**src/rtl/cpu_ctrl_pkg.sv**
```systemverilog
// Shared opcodes, state encoding and instruction field positions for the
// multi-cycle CPU controller.
package cpu_ctrl_pkg;

    localparam int unsigned CNT_W   = 16;
    localparam int unsigned OPC_W   = 2;
    localparam int unsigned INSTR_W = 8;
    localparam int unsigned ST_W    = 3;

    localparam int unsigned OPC_MSB = 7;
    localparam int unsigned OPC_LSB = 6;
    localparam int unsigned RS_MSB  = 5;
    localparam int unsigned RS_LSB  = 4;
    localparam int unsigned RT_MSB  = 3;
    localparam int unsigned RT_LSB  = 2;
    localparam int unsigned IMM_MSB = 1;
    localparam int unsigned IMM_LSB = 0;

    localparam logic [OPC_W-1:0] OP_ADD = 2'b00;
    localparam logic [OPC_W-1:0] OP_LW  = 2'b01;
    localparam logic [OPC_W-1:0] OP_SW  = 2'b10;
    localparam logic [OPC_W-1:0] OP_JMP = 2'b11;

    typedef enum logic [ST_W-1:0] {
        ST_FETCH  = 3'd0,
        ST_DECODE = 3'd1,
        ST_EXEC   = 3'd2,
        ST_MEM    = 3'd3,
        ST_WB     = 3'd4,
        ST_HALT   = 3'd5
    } state_t;

    function automatic logic [OPC_W-1:0] get_opcode(input logic [INSTR_W-1:0] instr);
        return instr[OPC_MSB:OPC_LSB];
    endfunction

endpackage

```
**src/rtl/cpu_instr_dec.sv**
```systemverilog
// Opcode decoder: classifies the IR contents and flags instructions that
// consume the sign-extended immediate.
module cpu_instr_dec
    import cpu_ctrl_pkg::*;
(
    input  logic [INSTR_W-1:0] instr,
    output logic               is_add,
    output logic               is_lw,
    output logic               is_sw,
    output logic               is_jmp,
    output logic               uses_imm
);

    logic [OPC_W-1:0] w_opc;
    logic             w_unused_fields;

    assign w_opc           = get_opcode(instr);
    // Register and immediate fields feed the datapath directly, not the controller.
    assign w_unused_fields = ^instr[RS_MSB:IMM_LSB];

    assign is_add   = (w_opc == OP_ADD);
    assign is_lw    = (w_opc == OP_LW);
    assign is_sw    = (w_opc == OP_SW);
    assign is_jmp   = (w_opc == OP_JMP);
    assign uses_imm = is_lw | is_sw | is_jmp;

endmodule

```
**src/rtl/cpu_ctrl_fsm.sv**
```systemverilog
// Multi-cycle control unit: FETCH/DECODE/EXEC/MEM/WB sequencing, datapath
// enables and retired-instruction counter. Optional CTRL_STEP_EN adds HALT.
module cpu_ctrl_fsm
    import cpu_ctrl_pkg::*;
(
    input  logic                 clk,
    input  logic                 reset,
    input  logic [INSTR_W-1:0]   instr,
    input  logic                 mem_ready,
    input  logic                 step,
    output logic                 ir_load,
    output logic                 pc_inc,
    output logic                 pc_load,
    output logic                 mem_read,
    output logic                 mem_write,
    output logic                 iord,
    output logic                 alu_src,
    output logic                 reg_write,
    output logic                 mem_to_reg,
    output logic                 reg_dst,
    output logic                 se_clear,
    output logic                 retire,
    output logic [CNT_W-1:0]     instr_count
);

`ifdef CTRL_STEP_EN
    localparam state_t ST_IDLE = ST_HALT;
`else
    localparam state_t ST_IDLE = ST_FETCH;
    logic w_unused_step;
    assign w_unused_step = step;
`endif

    state_t           r_state;
    logic [CNT_W-1:0] r_instr_count;
    logic             w_is_add;
    logic             w_is_lw;
    logic             w_is_sw;
    logic             w_is_jmp;
    logic             w_uses_imm;

    cpu_instr_dec u_dec (
        .instr    (instr),
        .is_add   (w_is_add),
        .is_lw    (w_is_lw),
        .is_sw    (w_is_sw),
        .is_jmp   (w_is_jmp),
        .uses_imm (w_uses_imm)
    );

    // State sequencing and retire counter.
    always_ff @(posedge clk) begin
        if (reset) begin
            r_state       <= ST_IDLE;
            r_instr_count <= '0;
        end else begin
            r_instr_count <= r_instr_count + CNT_W'(retire);
            case (r_state)
                ST_FETCH:  if (mem_ready) r_state <= ST_DECODE;
                ST_DECODE: r_state <= ST_EXEC;
                ST_EXEC: begin
                    if (w_is_jmp)      r_state <= ST_IDLE;
                    else if (w_is_add) r_state <= ST_WB;
                    else               r_state <= ST_MEM;
                end
                ST_MEM:    if (mem_ready) r_state <= w_is_lw ? ST_WB : ST_IDLE;
                ST_WB:     r_state <= ST_IDLE;
`ifdef CTRL_STEP_EN
                ST_HALT:   if (step) r_state <= ST_FETCH;
`endif
                default:   r_state <= ST_FETCH;
            endcase
        end
    end

    // Enables decode combinationally from state; reset forces the fetch address setup only.
    always_comb begin
        ir_load    = 1'b0;
        pc_inc     = 1'b0;
        pc_load    = 1'b0;
        mem_read   = 1'b0;
        mem_write  = 1'b0;
        iord       = 1'b0;
        alu_src    = 1'b0;
        reg_write  = 1'b0;
        mem_to_reg = 1'b0;
        reg_dst    = 1'b0;
        se_clear   = 1'b1;
        retire     = 1'b0;
        if (reset) begin
            mem_read = 1'b1;
        end else begin
            case (r_state)
                ST_FETCH: begin
                    mem_read = 1'b1;
                    ir_load  = mem_ready;
                    pc_inc   = mem_ready;
                end
                ST_EXEC: begin
                    se_clear = !w_uses_imm;
                    alu_src  = w_is_lw | w_is_sw;
                    pc_load  = w_is_jmp;
                    retire   = w_is_jmp;
                end
                ST_MEM: begin
                    iord      = 1'b1;
                    alu_src   = 1'b1;
                    se_clear  = 1'b0;
                    mem_read  = w_is_lw;
                    mem_write = w_is_sw;
                    retire    = w_is_sw & mem_ready;
                end
                ST_WB: begin
                    reg_write  = 1'b1;
                    reg_dst    = w_is_add;
                    mem_to_reg = w_is_lw;
                    retire     = 1'b1;
                end
                default: ;
            endcase
        end
    end

    assign instr_count = r_instr_count;

endmodule

```
**config.mk**
```make
export PLATFORM = asap7
export DESIGN_NAME = cpu_ctrl_fsm
export DESIGN_NICKNAME = d
export VERILOG_FILES = /design/src/rtl/cpu_ctrl_pkg.sv /design/src/rtl/cpu_instr_dec.sv /design/src/rtl/cpu_ctrl_fsm.sv
export SDC_FILE = /design/constraint.sdc
export NUM_CORES = 1
export LEC_CHECK = 0
export BUFFER_PORTS_ARGS = -buffer_cell BUFx2_ASAP7_75t_R
export CORE_MARGIN = 1
export CORE_UTILIZATION = 50
export CORNER = BC
export DETAILED_ROUTE_END_ITERATION = 10
export MAX_ROUTING_LAYER = M5
export PLACE_DENSITY = 0.78
export SKIP_CTS_REPAIR_TIMING = 1
export SLEW_MARGIN = 10
export SYNTH_ARGS = -nofsm -noshare
export SYNTH_HDL_FRONTEND = slang
export SYNTH_SLANG_ARGS = --single-unit
```
**constraint.sdc**
```tcl
# times in ps, capacitances in fF
create_clock -name clk -period 500 [get_ports clk]
set_input_delay 125 -clock clk [delete_from_list [all_inputs] [get_ports clk]]
set_output_delay 125 -clock clk [all_outputs]
set_load 2 [all_outputs]
```
==> metrics.yaml, run 1 <==
synthArstFlopShare: 0
grt_max_degree: 18
post_dp_cell_area_um2: 20.3
setup_viol: 0
route.detailed.drc: 0
outcome: "finished, final reports clean"
clkTransAtPathRegs_ps: 24
netlist-cell-type-count: 30
drt-pass1-iter-count: 2
wl_m4_um: 18
post_drt_wl_per_cell_um: 1.41
min_period_over_period: 0.816
fin_area_um2: 20.6
max-cap-violations: 0
cp_slowest_cell: "INVx1"
fin_ws_ps: 92.0
core-area_um2: 33.4
clock_path_buffers: 2
rsz0062_at_grt: "no"
synthCells: 145
worst_slew_pin_slew_ps: 84.0
ys_warn_count: 1
crit_type: "in -> out"
grt_pass1_vias: 1273
slew_headroom: 0.737
overflow: 0
cts_buffers: 3
die_width_um: 7.92
vias: 1320
wirelength_um: 304
ant_nets: 0
clock_sinks: 19
timing.fmax_mhz: 2450
crit_required_ps: 375
hp-class: "reg -> reg"
final_util: 0.618
drtIter0Drc: 54
fin_skew_ps: 2.75
wl_m2_um: 129
root_buffer: "BUFx2"
cts_tree: "done"
boundaryPins: 40
finalWeightedCongestion: 0.521
setup_tns_ps: 0
whs_ps: 48.8
cp_common_cell: "BUFx2"
syn2layout_area_growth_pct: 17.7
cp.arrival_ps: 283
crit_path_max_incr_delay_ps: 46
syn_nets: 157
worstSkewPairLatency_ps: 34
vdd_drop_max_v: 0.00278
finalCriticalPeriod_ps: 408
pre_cts_ws_ps: 92.5
n_antenna_cell: 0
hold_viol_final: 0
ys_seq_elements: 19
slew_violations: 0
cp-end-kind: "primary output"
die_area_um2: 62.7
hpwl_um: 245
drive_above_1_share: 0.393
p_leak_nw: 13.0
cts_htree_levels: 1
viasPerCell: 6.14
syn_area_um2: 17.5
wl_m3_um: 133
die_y_um: 7.92
avgSynthCellArea_um2: 0.121
worst_setup_path_start_kind: "primary input"
portBuffers: 32
yosys_most_used_dff: "DFFHQNx1"
placementRows: 21
crit_chain: "BUFx2 > INVx1 > NAND2x1 > AO21x2 > AND2x6 > INVx2 > BUFx2"
power.density_nw_per_um2: 4950
grt_pass1_wl_um: 524
start_util: 0.525
path_max_fanout: 17
grt.total_usage: 0.0850
nets: 186
synth-seq-area-share: 0.316
[cell usage after synthesis, types with 2 or more instances]
| cell type | instances | area, µm² |
|---|---|---|
| OAI21x1 | 7 | 0.816 |
| AND5x1 | 2 | 0.233 |
| AND3x1 | 8 | 0.700 |
| OA211x2 | 5 | 0.583 |
| BUFx2 | 5 | 0.365 |
| OR3x1 | 10 | 0.875 |
| AND2x2 | 6 | 0.525 |
| XNOR2x2 | 6 | 0.962 |
| OR4x1 | 8 | 0.816 |
| AOI21x1 | 4 | 0.467 |
| NAND2x1 | 5 | 0.437 |
| OR5x1 | 2 | 0.233 |
| INVx1 | 23 | 1.01 |
| NOR2x1 | 4 | 0.350 |
| INVx2 | 2 | 0.117 |
| AO21x1 | 11 | 0.962 |
| DFFHQNx1 | 19 | 5.54 |
| BUFx6f | 2 | 0.292 |
| OR2x2 | 4 | 0.350 |
| XOR2x2 | 2 | 0.321 |
[worst max-delay path: cells and delay by family]
| family | cells | cell delay, ps |
|---|---|---|
| buffers and inverters | 4 | 93 |
| AND/OR/NAND/NOR | 2 | 34 |
| AO/OA/AOI/OAI | 1 | 27 |
[flip-flops by register name, indices dropped and copies added (netlist names)]
register     count
instr_count     16
r_state          3
[layout make-up]
type | instances | area [µm²]
fill | 198 | 12.8
multi-input combinational | 93 | 10.1
sequential | 19 | 5.54
timing repair buffer | 32 | 2.33
tap | 42 | 1.22
inverter | 25 | 1.12
clock buffer | 4 | 0.292
[layer usage]
metal | track usage | vias to the layer above | share of wire
M7 | - | - | 0
M2 | 0.153 | 684 | 0.42
M1 | - | 546 | -
M5 | 0.0307 | 0 | 0.076
M4 | 0.0172 | 27 | 0.059
M3 | 0.119 | 63 | 0.44
M6 | - | 0 | 0
[layout by cell type, fill, tap and decap left out, types with 5 or more instances in the layout]
cell and count:
INVx1 23, XNOR2x2 6, BUFx2 36, AND2x2 6, OA211x2 5, OR4x1 8
AO21x1 11, OR3x1 10, AND3x1 8, OAI21x1 7, DFFHQNx1 19, NAND2x1 5
[where the power goes]
part | total (mW) | leakage [nW] | internal, mW | switching [mW]
combinational | 0.0133 | 9.69 | 0.00630 | 0.00700
sequential | 0.0598 | 3.13 | 0.0577 | 0.00201
clock | 0.0290 | 0.174 | 0.0107 | 0.0182
total | 0.102 | 13.0 | 0.0748 | 0.0273
[final timing paths]
check,slack (ps),depth (start not counted),from,end
worst max-delay path,92,7,reset,retire
worst min-delay path,49,2,instr_count[15]$_SDFF_PP0_,instr_count[15]$_SDFF_PP0_
worst max register to register,267,6,r_state[0]$_SDFFE_PP0P_,instr_count[5]$_SDFF_PP0_
worst min register to register,49,2,instr_count[15]$_SDFF_PP0_,instr_count[15]$_SDFF_PP0_
[cells by family (layout without fill, tap and decap cells)]
logic type | count (synthesis) | in the layout | synth area share
AOI/OAI and AO/OA | 30 | 30 | 0.191
xor gates and xnor gates | 8 | 8 | 0.0733
buffers and inverters | 33 | 61 | 0.107
and+or+nand+nor | 55 | 55 | 0.313
DFF | 19 | 19 | 0.316
[through the flow]
stage,total power [mW],cells
5_1_grt,0.105,215
3_5_place_dp,0.0754,211
6_report,0.102,215
2_1_floorplan,0.0730,145
4_1_cts,0.102,215
3_3_place_gp,0.0753,211
(Power assumes the default switching activity.)
==> run 2, diff against run 1 <==
Settings changed: CORE_UTILIZATION 50 to 47, PLACE_DENSITY 0.78 to 0.77.
Clock period 500 ps to 332 ps, I/O delays scaled along.
==> metrics.yaml, run 2 (same netlist as run 1, synthesis figures left out) <==
outcome: "finished, final reports clean"
post_drt_wl_per_cell_um: 1.38  # -2.7%
core-area_um2: 35.9  # +7.6%
power.density_nw_per_um2: 7340  # +48%
route.detailed.drc: 0  # unchanged
reg2reg_setup_slack_ps: 108  # -159 ps
n_antenna_cell: 0  # unchanged
drt-pass1-iter-count: 2  # unchanged
crit_path_max_incr_delay_ps: 70  # +24 ps
min_period_over_period: 0.924
die_y_um: 8.10  # +2.3%
wl_m3_um: 151  # +14%
p_comb_frac: 0.147  # +0.017
placementRows: 22  # +4.8%
crit_required_ps: 249  # -126 ps
cp.arrival_ps: 224  # -59 ps
largest_register_ffs: 16  # unchanged
setup_viol: 0  # unchanged
finalCriticalPeriod_ps: 307
grt_pass1_wl_um: 528  # +0.76%
cts_buffers: 3  # unchanged
worstSkewPairLatency_ps: 34  # about the same
slew_headroom: 0.769  # +0.0316
worst_slew_pin_slew_ps: 73.9  # -10.1 ps
grt.total_usage: 0.0792  # -0.00575
cp_slowest_cell: "DFFHQNx1"
start_util: 0.487  # -0.0373
timing.fmax_mhz: 3260
drtIter0Drc: 41  # -24%
boundaryPins: 40  # unchanged
vdd_drop_max_v: 0.00228  # -18%
crit_type: "reg -> out"
final_util: 0.585  # -0.0325
crit_path_start: "r_state[1]$_SDFFE_PP0P_"
cts_htree_levels: 1  # unchanged
p_leak_nw: 13.3  # +2.3%
final_common_cell: "BUFx2"
viasPerCell: 6.10  # -0.65%
hpwl_um: 251  # +2.1%
clock_sinks: 19  # unchanged
finalWeightedCongestion: 0.533  # +2.3%
wl_m2_um: 116  # -10%
clkTransAtPathRegs_ps: 24  # about the same
portBuffers: 32  # unchanged
timing.rr.start: "r_state[1]$_SDFFE_PP0P_"
nets: 190  # +2.2%
die_width_um: 8.10  # +2.3%
wl_m4_um: 21  # +17%
setup_tns_ps: 0  # unchanged
cts_tree: "done"
clkPwrFrac: 0.277  # -0.007
cp-end-kind: "primary output"
hp-start: "instr_count[15]$_SDFF_PP0_"
path_max_fanout: 12  # -5
crit_chain: "NOR2x2 > AND5x2 > NAND2x2 > AND2x6 > INVx2 > BUFx2"
rsz0062_at_grt: "no"
switching_power_mw: 0.0405  # +49%
drive_above_1_share: 0.407  # +0.0137
worst_setup_path_start_kind: "register"
die_area_um2: 65.7  # +4.8%
overflow: 0  # unchanged
wirelength_um: 304  # unchanged
grt_max_degree: 13  # -5
vias: 1348  # +2.1%
hold_viol_final: 0  # unchanged
grt_pass1_vias: 1298  # +2.0%
root_buffer: "BUFx2"
ant_nets: 0  # unchanged
slew_violations: 0  # unchanged
syn2layout_area_growth_pct: 20.1
hp-class: "reg -> reg"
clock_path_buffers: 2  # unchanged
switching_share: 0.262  # -0.00485
max-cap-violations: 0  # unchanged
fin_skew_ps: 2.48  # -0.274 ps
layout_common_cells: "36 x BUFx2, 23 x INVx1, 19 x DFFHQNx1"
internal-power_mw: 0.114  # +52%
pwr-share-seq: 0.575  # -0.011
[run 2: cell types whose count changed in the layout (fill, tap and decap cells not counted), sizes merged]
cell and delta:
BUF +4
[run 2: metal layers]
layer / global-route usage / part of all wire / up-vias
M1: - / - / 554
M2: 0.125 / 0.38 / 704
M3: 0.129 / 0.50 / 65
M4: 0.0256 / 0.069 / 25
M5: 0.0144 / 0.046 / 0
M6: - / 0 / 0
M7: - / 0 / -
[run 2: stage by stage]
| stage | power [mW] | hold slack [ps] | instance area, µm² | worst slack, ps | std cells |
|---|---|---|---|---|---|
| after floorplan | 0.110 | 46.7 | 17.5 | 62.2 | 145 |
| after global placement | 0.115 | 47.6 | 20.7 | 35.9 | 217 |
| after detailed placement | 0.115 | 47.9 | 20.7 | 35.6 | 217 |
| after CTS | 0.155 | 48.6 | 21.0 | 27.2 | 221 |
| after global routing | 0.158 | 50.0 | 21.0 | 16.9 | 221 |
| final | 0.154 | 48.4 | 21.0 | 25.3 | 221 |
[run 2: critical path: cells and delay by family, from the launching register on]
kind / cells / cell delay [ps]
buffers and inverters: 2 / 22
DFF: 1 / 70
and+or+nand+nor: 4 / 94
[run 2: path summary, 6_finish.rpt]
path	end	depth (start not counted)
worst max-delay path	retire	6
worst min-delay path	instr_count[15]$_SDFF_PP0_	2
worst max register to register	instr_count[7]$_SDFF_PP0_	6
worst min register to register	instr_count[15]$_SDFF_PP0_	2
[run 2: cell type report]
type,instances,area [µm²]
Sequential cell,19,5.54
Inverter,25,1.12
Multi-Input combinational cell,93,10.1
Timing Repair Buffer,36,2.68
Clock buffer,4,0.292
Fill cell,209,14.9
Tap cell,44,1.28
[run 2: power groups by stage]
stage               clock, mW  sequential (mW)  combinational [mW]
floorplan                   0           0.0912              0.0187
global placement            0           0.0923              0.0227
global route           0.0449           0.0890              0.0238
CTS                    0.0429           0.0888              0.0229
detailed placement          0           0.0924              0.0229
finish                 0.0428           0.0888              0.0228
==> run 3, diff against run 2 <==
Settings changed: GPL_TIMING_DRIVEN set to 0.
==> metrics.yaml, run 3 (same netlist as run 1, synthesis figures left out) <==
final_common_cell: "BUFx2"
outcome: "finished, final reports clean"
cts_htree_levels: 1  # unchanged
vias: 1379  # +2.3%
root_buffer: "BUFx2"
drt-pass1-iter-count: 2  # unchanged
route.detailed.drc: 0  # unchanged
layout_common_cells: "40 x BUFx2, 23 x INVx1, 19 x DFFHQNx1"
min_period_over_period: 0.900  # -0.0239
cp-end-kind: "primary output"
start_util: 0.487  # unchanged
final_cells: 224  # +1.4%
die_area_um2: 65.7  # unchanged
slew_violations: 0  # unchanged
reg2reg_setup_slack_ps: 117  # +9 ps
hp-class: "reg -> reg"
use_m4: 0.0225  # -0.00312
wirelength_um: 317  # +4.3%
fin_skew_ps: 2.66  # +0.179 ps
grtUsagem2: 0.131  # +0.00597
die_y_um: 8.10  # unchanged
timing.fmax_mhz: 3350  # +2.7%
whs_ps: 48.9  # +0.541 ps
syn2layout_area_growth_pct: 21.9
hpwl_um: 256  # +2.2%
grt_pass1_wl_um: 538  # +1.9%
boundaryPins: 40  # unchanged
core-area_um2: 35.9  # unchanged
slew_headroom: 0.877  # +0.107
finalCriticalPeriod_ps: 299  # -7.93 ps
largest_register_ffs: 16  # unchanged
grt_max_degree: 11  # -2
worstSkewPairLatency_ps: 34  # about the same
power.density_nw_per_um2: 7240  # -1.5%
clock_sinks: 19  # unchanged
hold_viol_final: 0  # unchanged
final_util: 0.594  # +0.00893
rr_endpoint: "instr_count[15]$_SDFF_PP0_"
rsz0062_at_grt: "no"
holdPathEnd: "instr_count[15]$_SDFF_PP0_"
overflow: 0  # unchanged
ant_nets: 0  # unchanged
min_path_cells: 2  # unchanged
crit_path_start: "instr[6]"
gr-max-usage-layer: "M2"
placementRows: 22  # unchanged
hp-start: "instr_count[15]$_SDFF_PP0_"
clock_path_buffers: 2  # unchanged
grt.total_usage: 0.0801  # +0.000825
finalWeightedCongestion: 0.534  # +0.13%
rr_worst_depth: 6  # unchanged
clkTransAtPathRegs_ps: 24  # about the same
setup_viol: 0  # unchanged
die_width_um: 8.10  # unchanged
viasPerCell: 6.16  # +0.93%
path_max_fanout: 7  # -5
crit_type: "in -> out"
n_antenna_cell: 0  # unchanged
post-place-cells: 220  # +1.4%
post_drt_wl_per_cell_um: 1.42  # +2.9%
grt_pass1_vias: 1308  # +0.77%
nets: 193  # +1.6%
m3_usage: 0.125  # -0.00434
cts_tree: "done"
cp.arrival_ps: 216  # -8 ps
portBuffers: 31  # -3.1%
setup_tns_ps: 0  # unchanged
timing.rr.start: "instr_count[6]$_SDFF_PP0_"
drtIter0Drc: 39  # -4.9%
p_leak_nw: 13.9  # +4.6%
cts_buffers: 3  # unchanged
drive_above_1_share: 0.417  # +0.00989
max-cap-violations: 0  # unchanged
worst_slew_pin_slew_ps: 39.5  # -34.4 ps
worst_setup_path_start_kind: "primary input"
vdd_drop_max_v: 0.00194  # -15%
crit_required_ps: 249  # about the same
## run 3: power by group
group	switching [mW]	internal [mW]	total, mW
sequential	0.000767	0.0869	0.0877
clock	0.0265	0.0161	0.0426
combinational	0.0131	0.0109	0.0241
## run 3: metal layers
layer | vias up | wire length, µm
M1 | 560 | -
M2 | 708 | 123
M3 | 84 | 155
M4 | 27 | 23
M5 | 0 | 16
M6 | 0 | 0
M7 | - | 0
## run 3: layout make-up
class                           instances  area [µm²]
Fill cell                             206        14.6
Multi-Input combinational cell         93        10.1
Sequential cell                        19        5.54
Timing Repair Buffer                   31        2.26
Tap cell                               44        1.28
Inverter                               25        1.12
Buffer                                  8       0.744
Clock buffer                            4       0.292
## run 3: worst max path at each step
stage	depth (start not counted)	end
final	7	retire
after global routing	7	retire
after CTS	7	retire
after detailed placement	7	retire
after global placement	7	retire
after floorplan	6	retire
## run 3: worst max-delay path: stages
cell,delay [ps]
BUFx2,17
INVx1,14
OR4x1,28
AO21x2,25
AND2x6,23
INVx2,8
BUFx2,15
## run 3: through the flow
stage | power, mW | instance area [µm²] | setup WS [ps]
finish | 0.154 | 21.3 | 33.3
global route | 0.158 | 21.3 | 29.4
CTS | 0.154 | 21.3 | 34.4
detailed placement | 0.115 | 21.1 | 34.3
global placement | 0.115 | 21.1 | 36.1
floorplan | 0.110 | 17.5 | 62.2
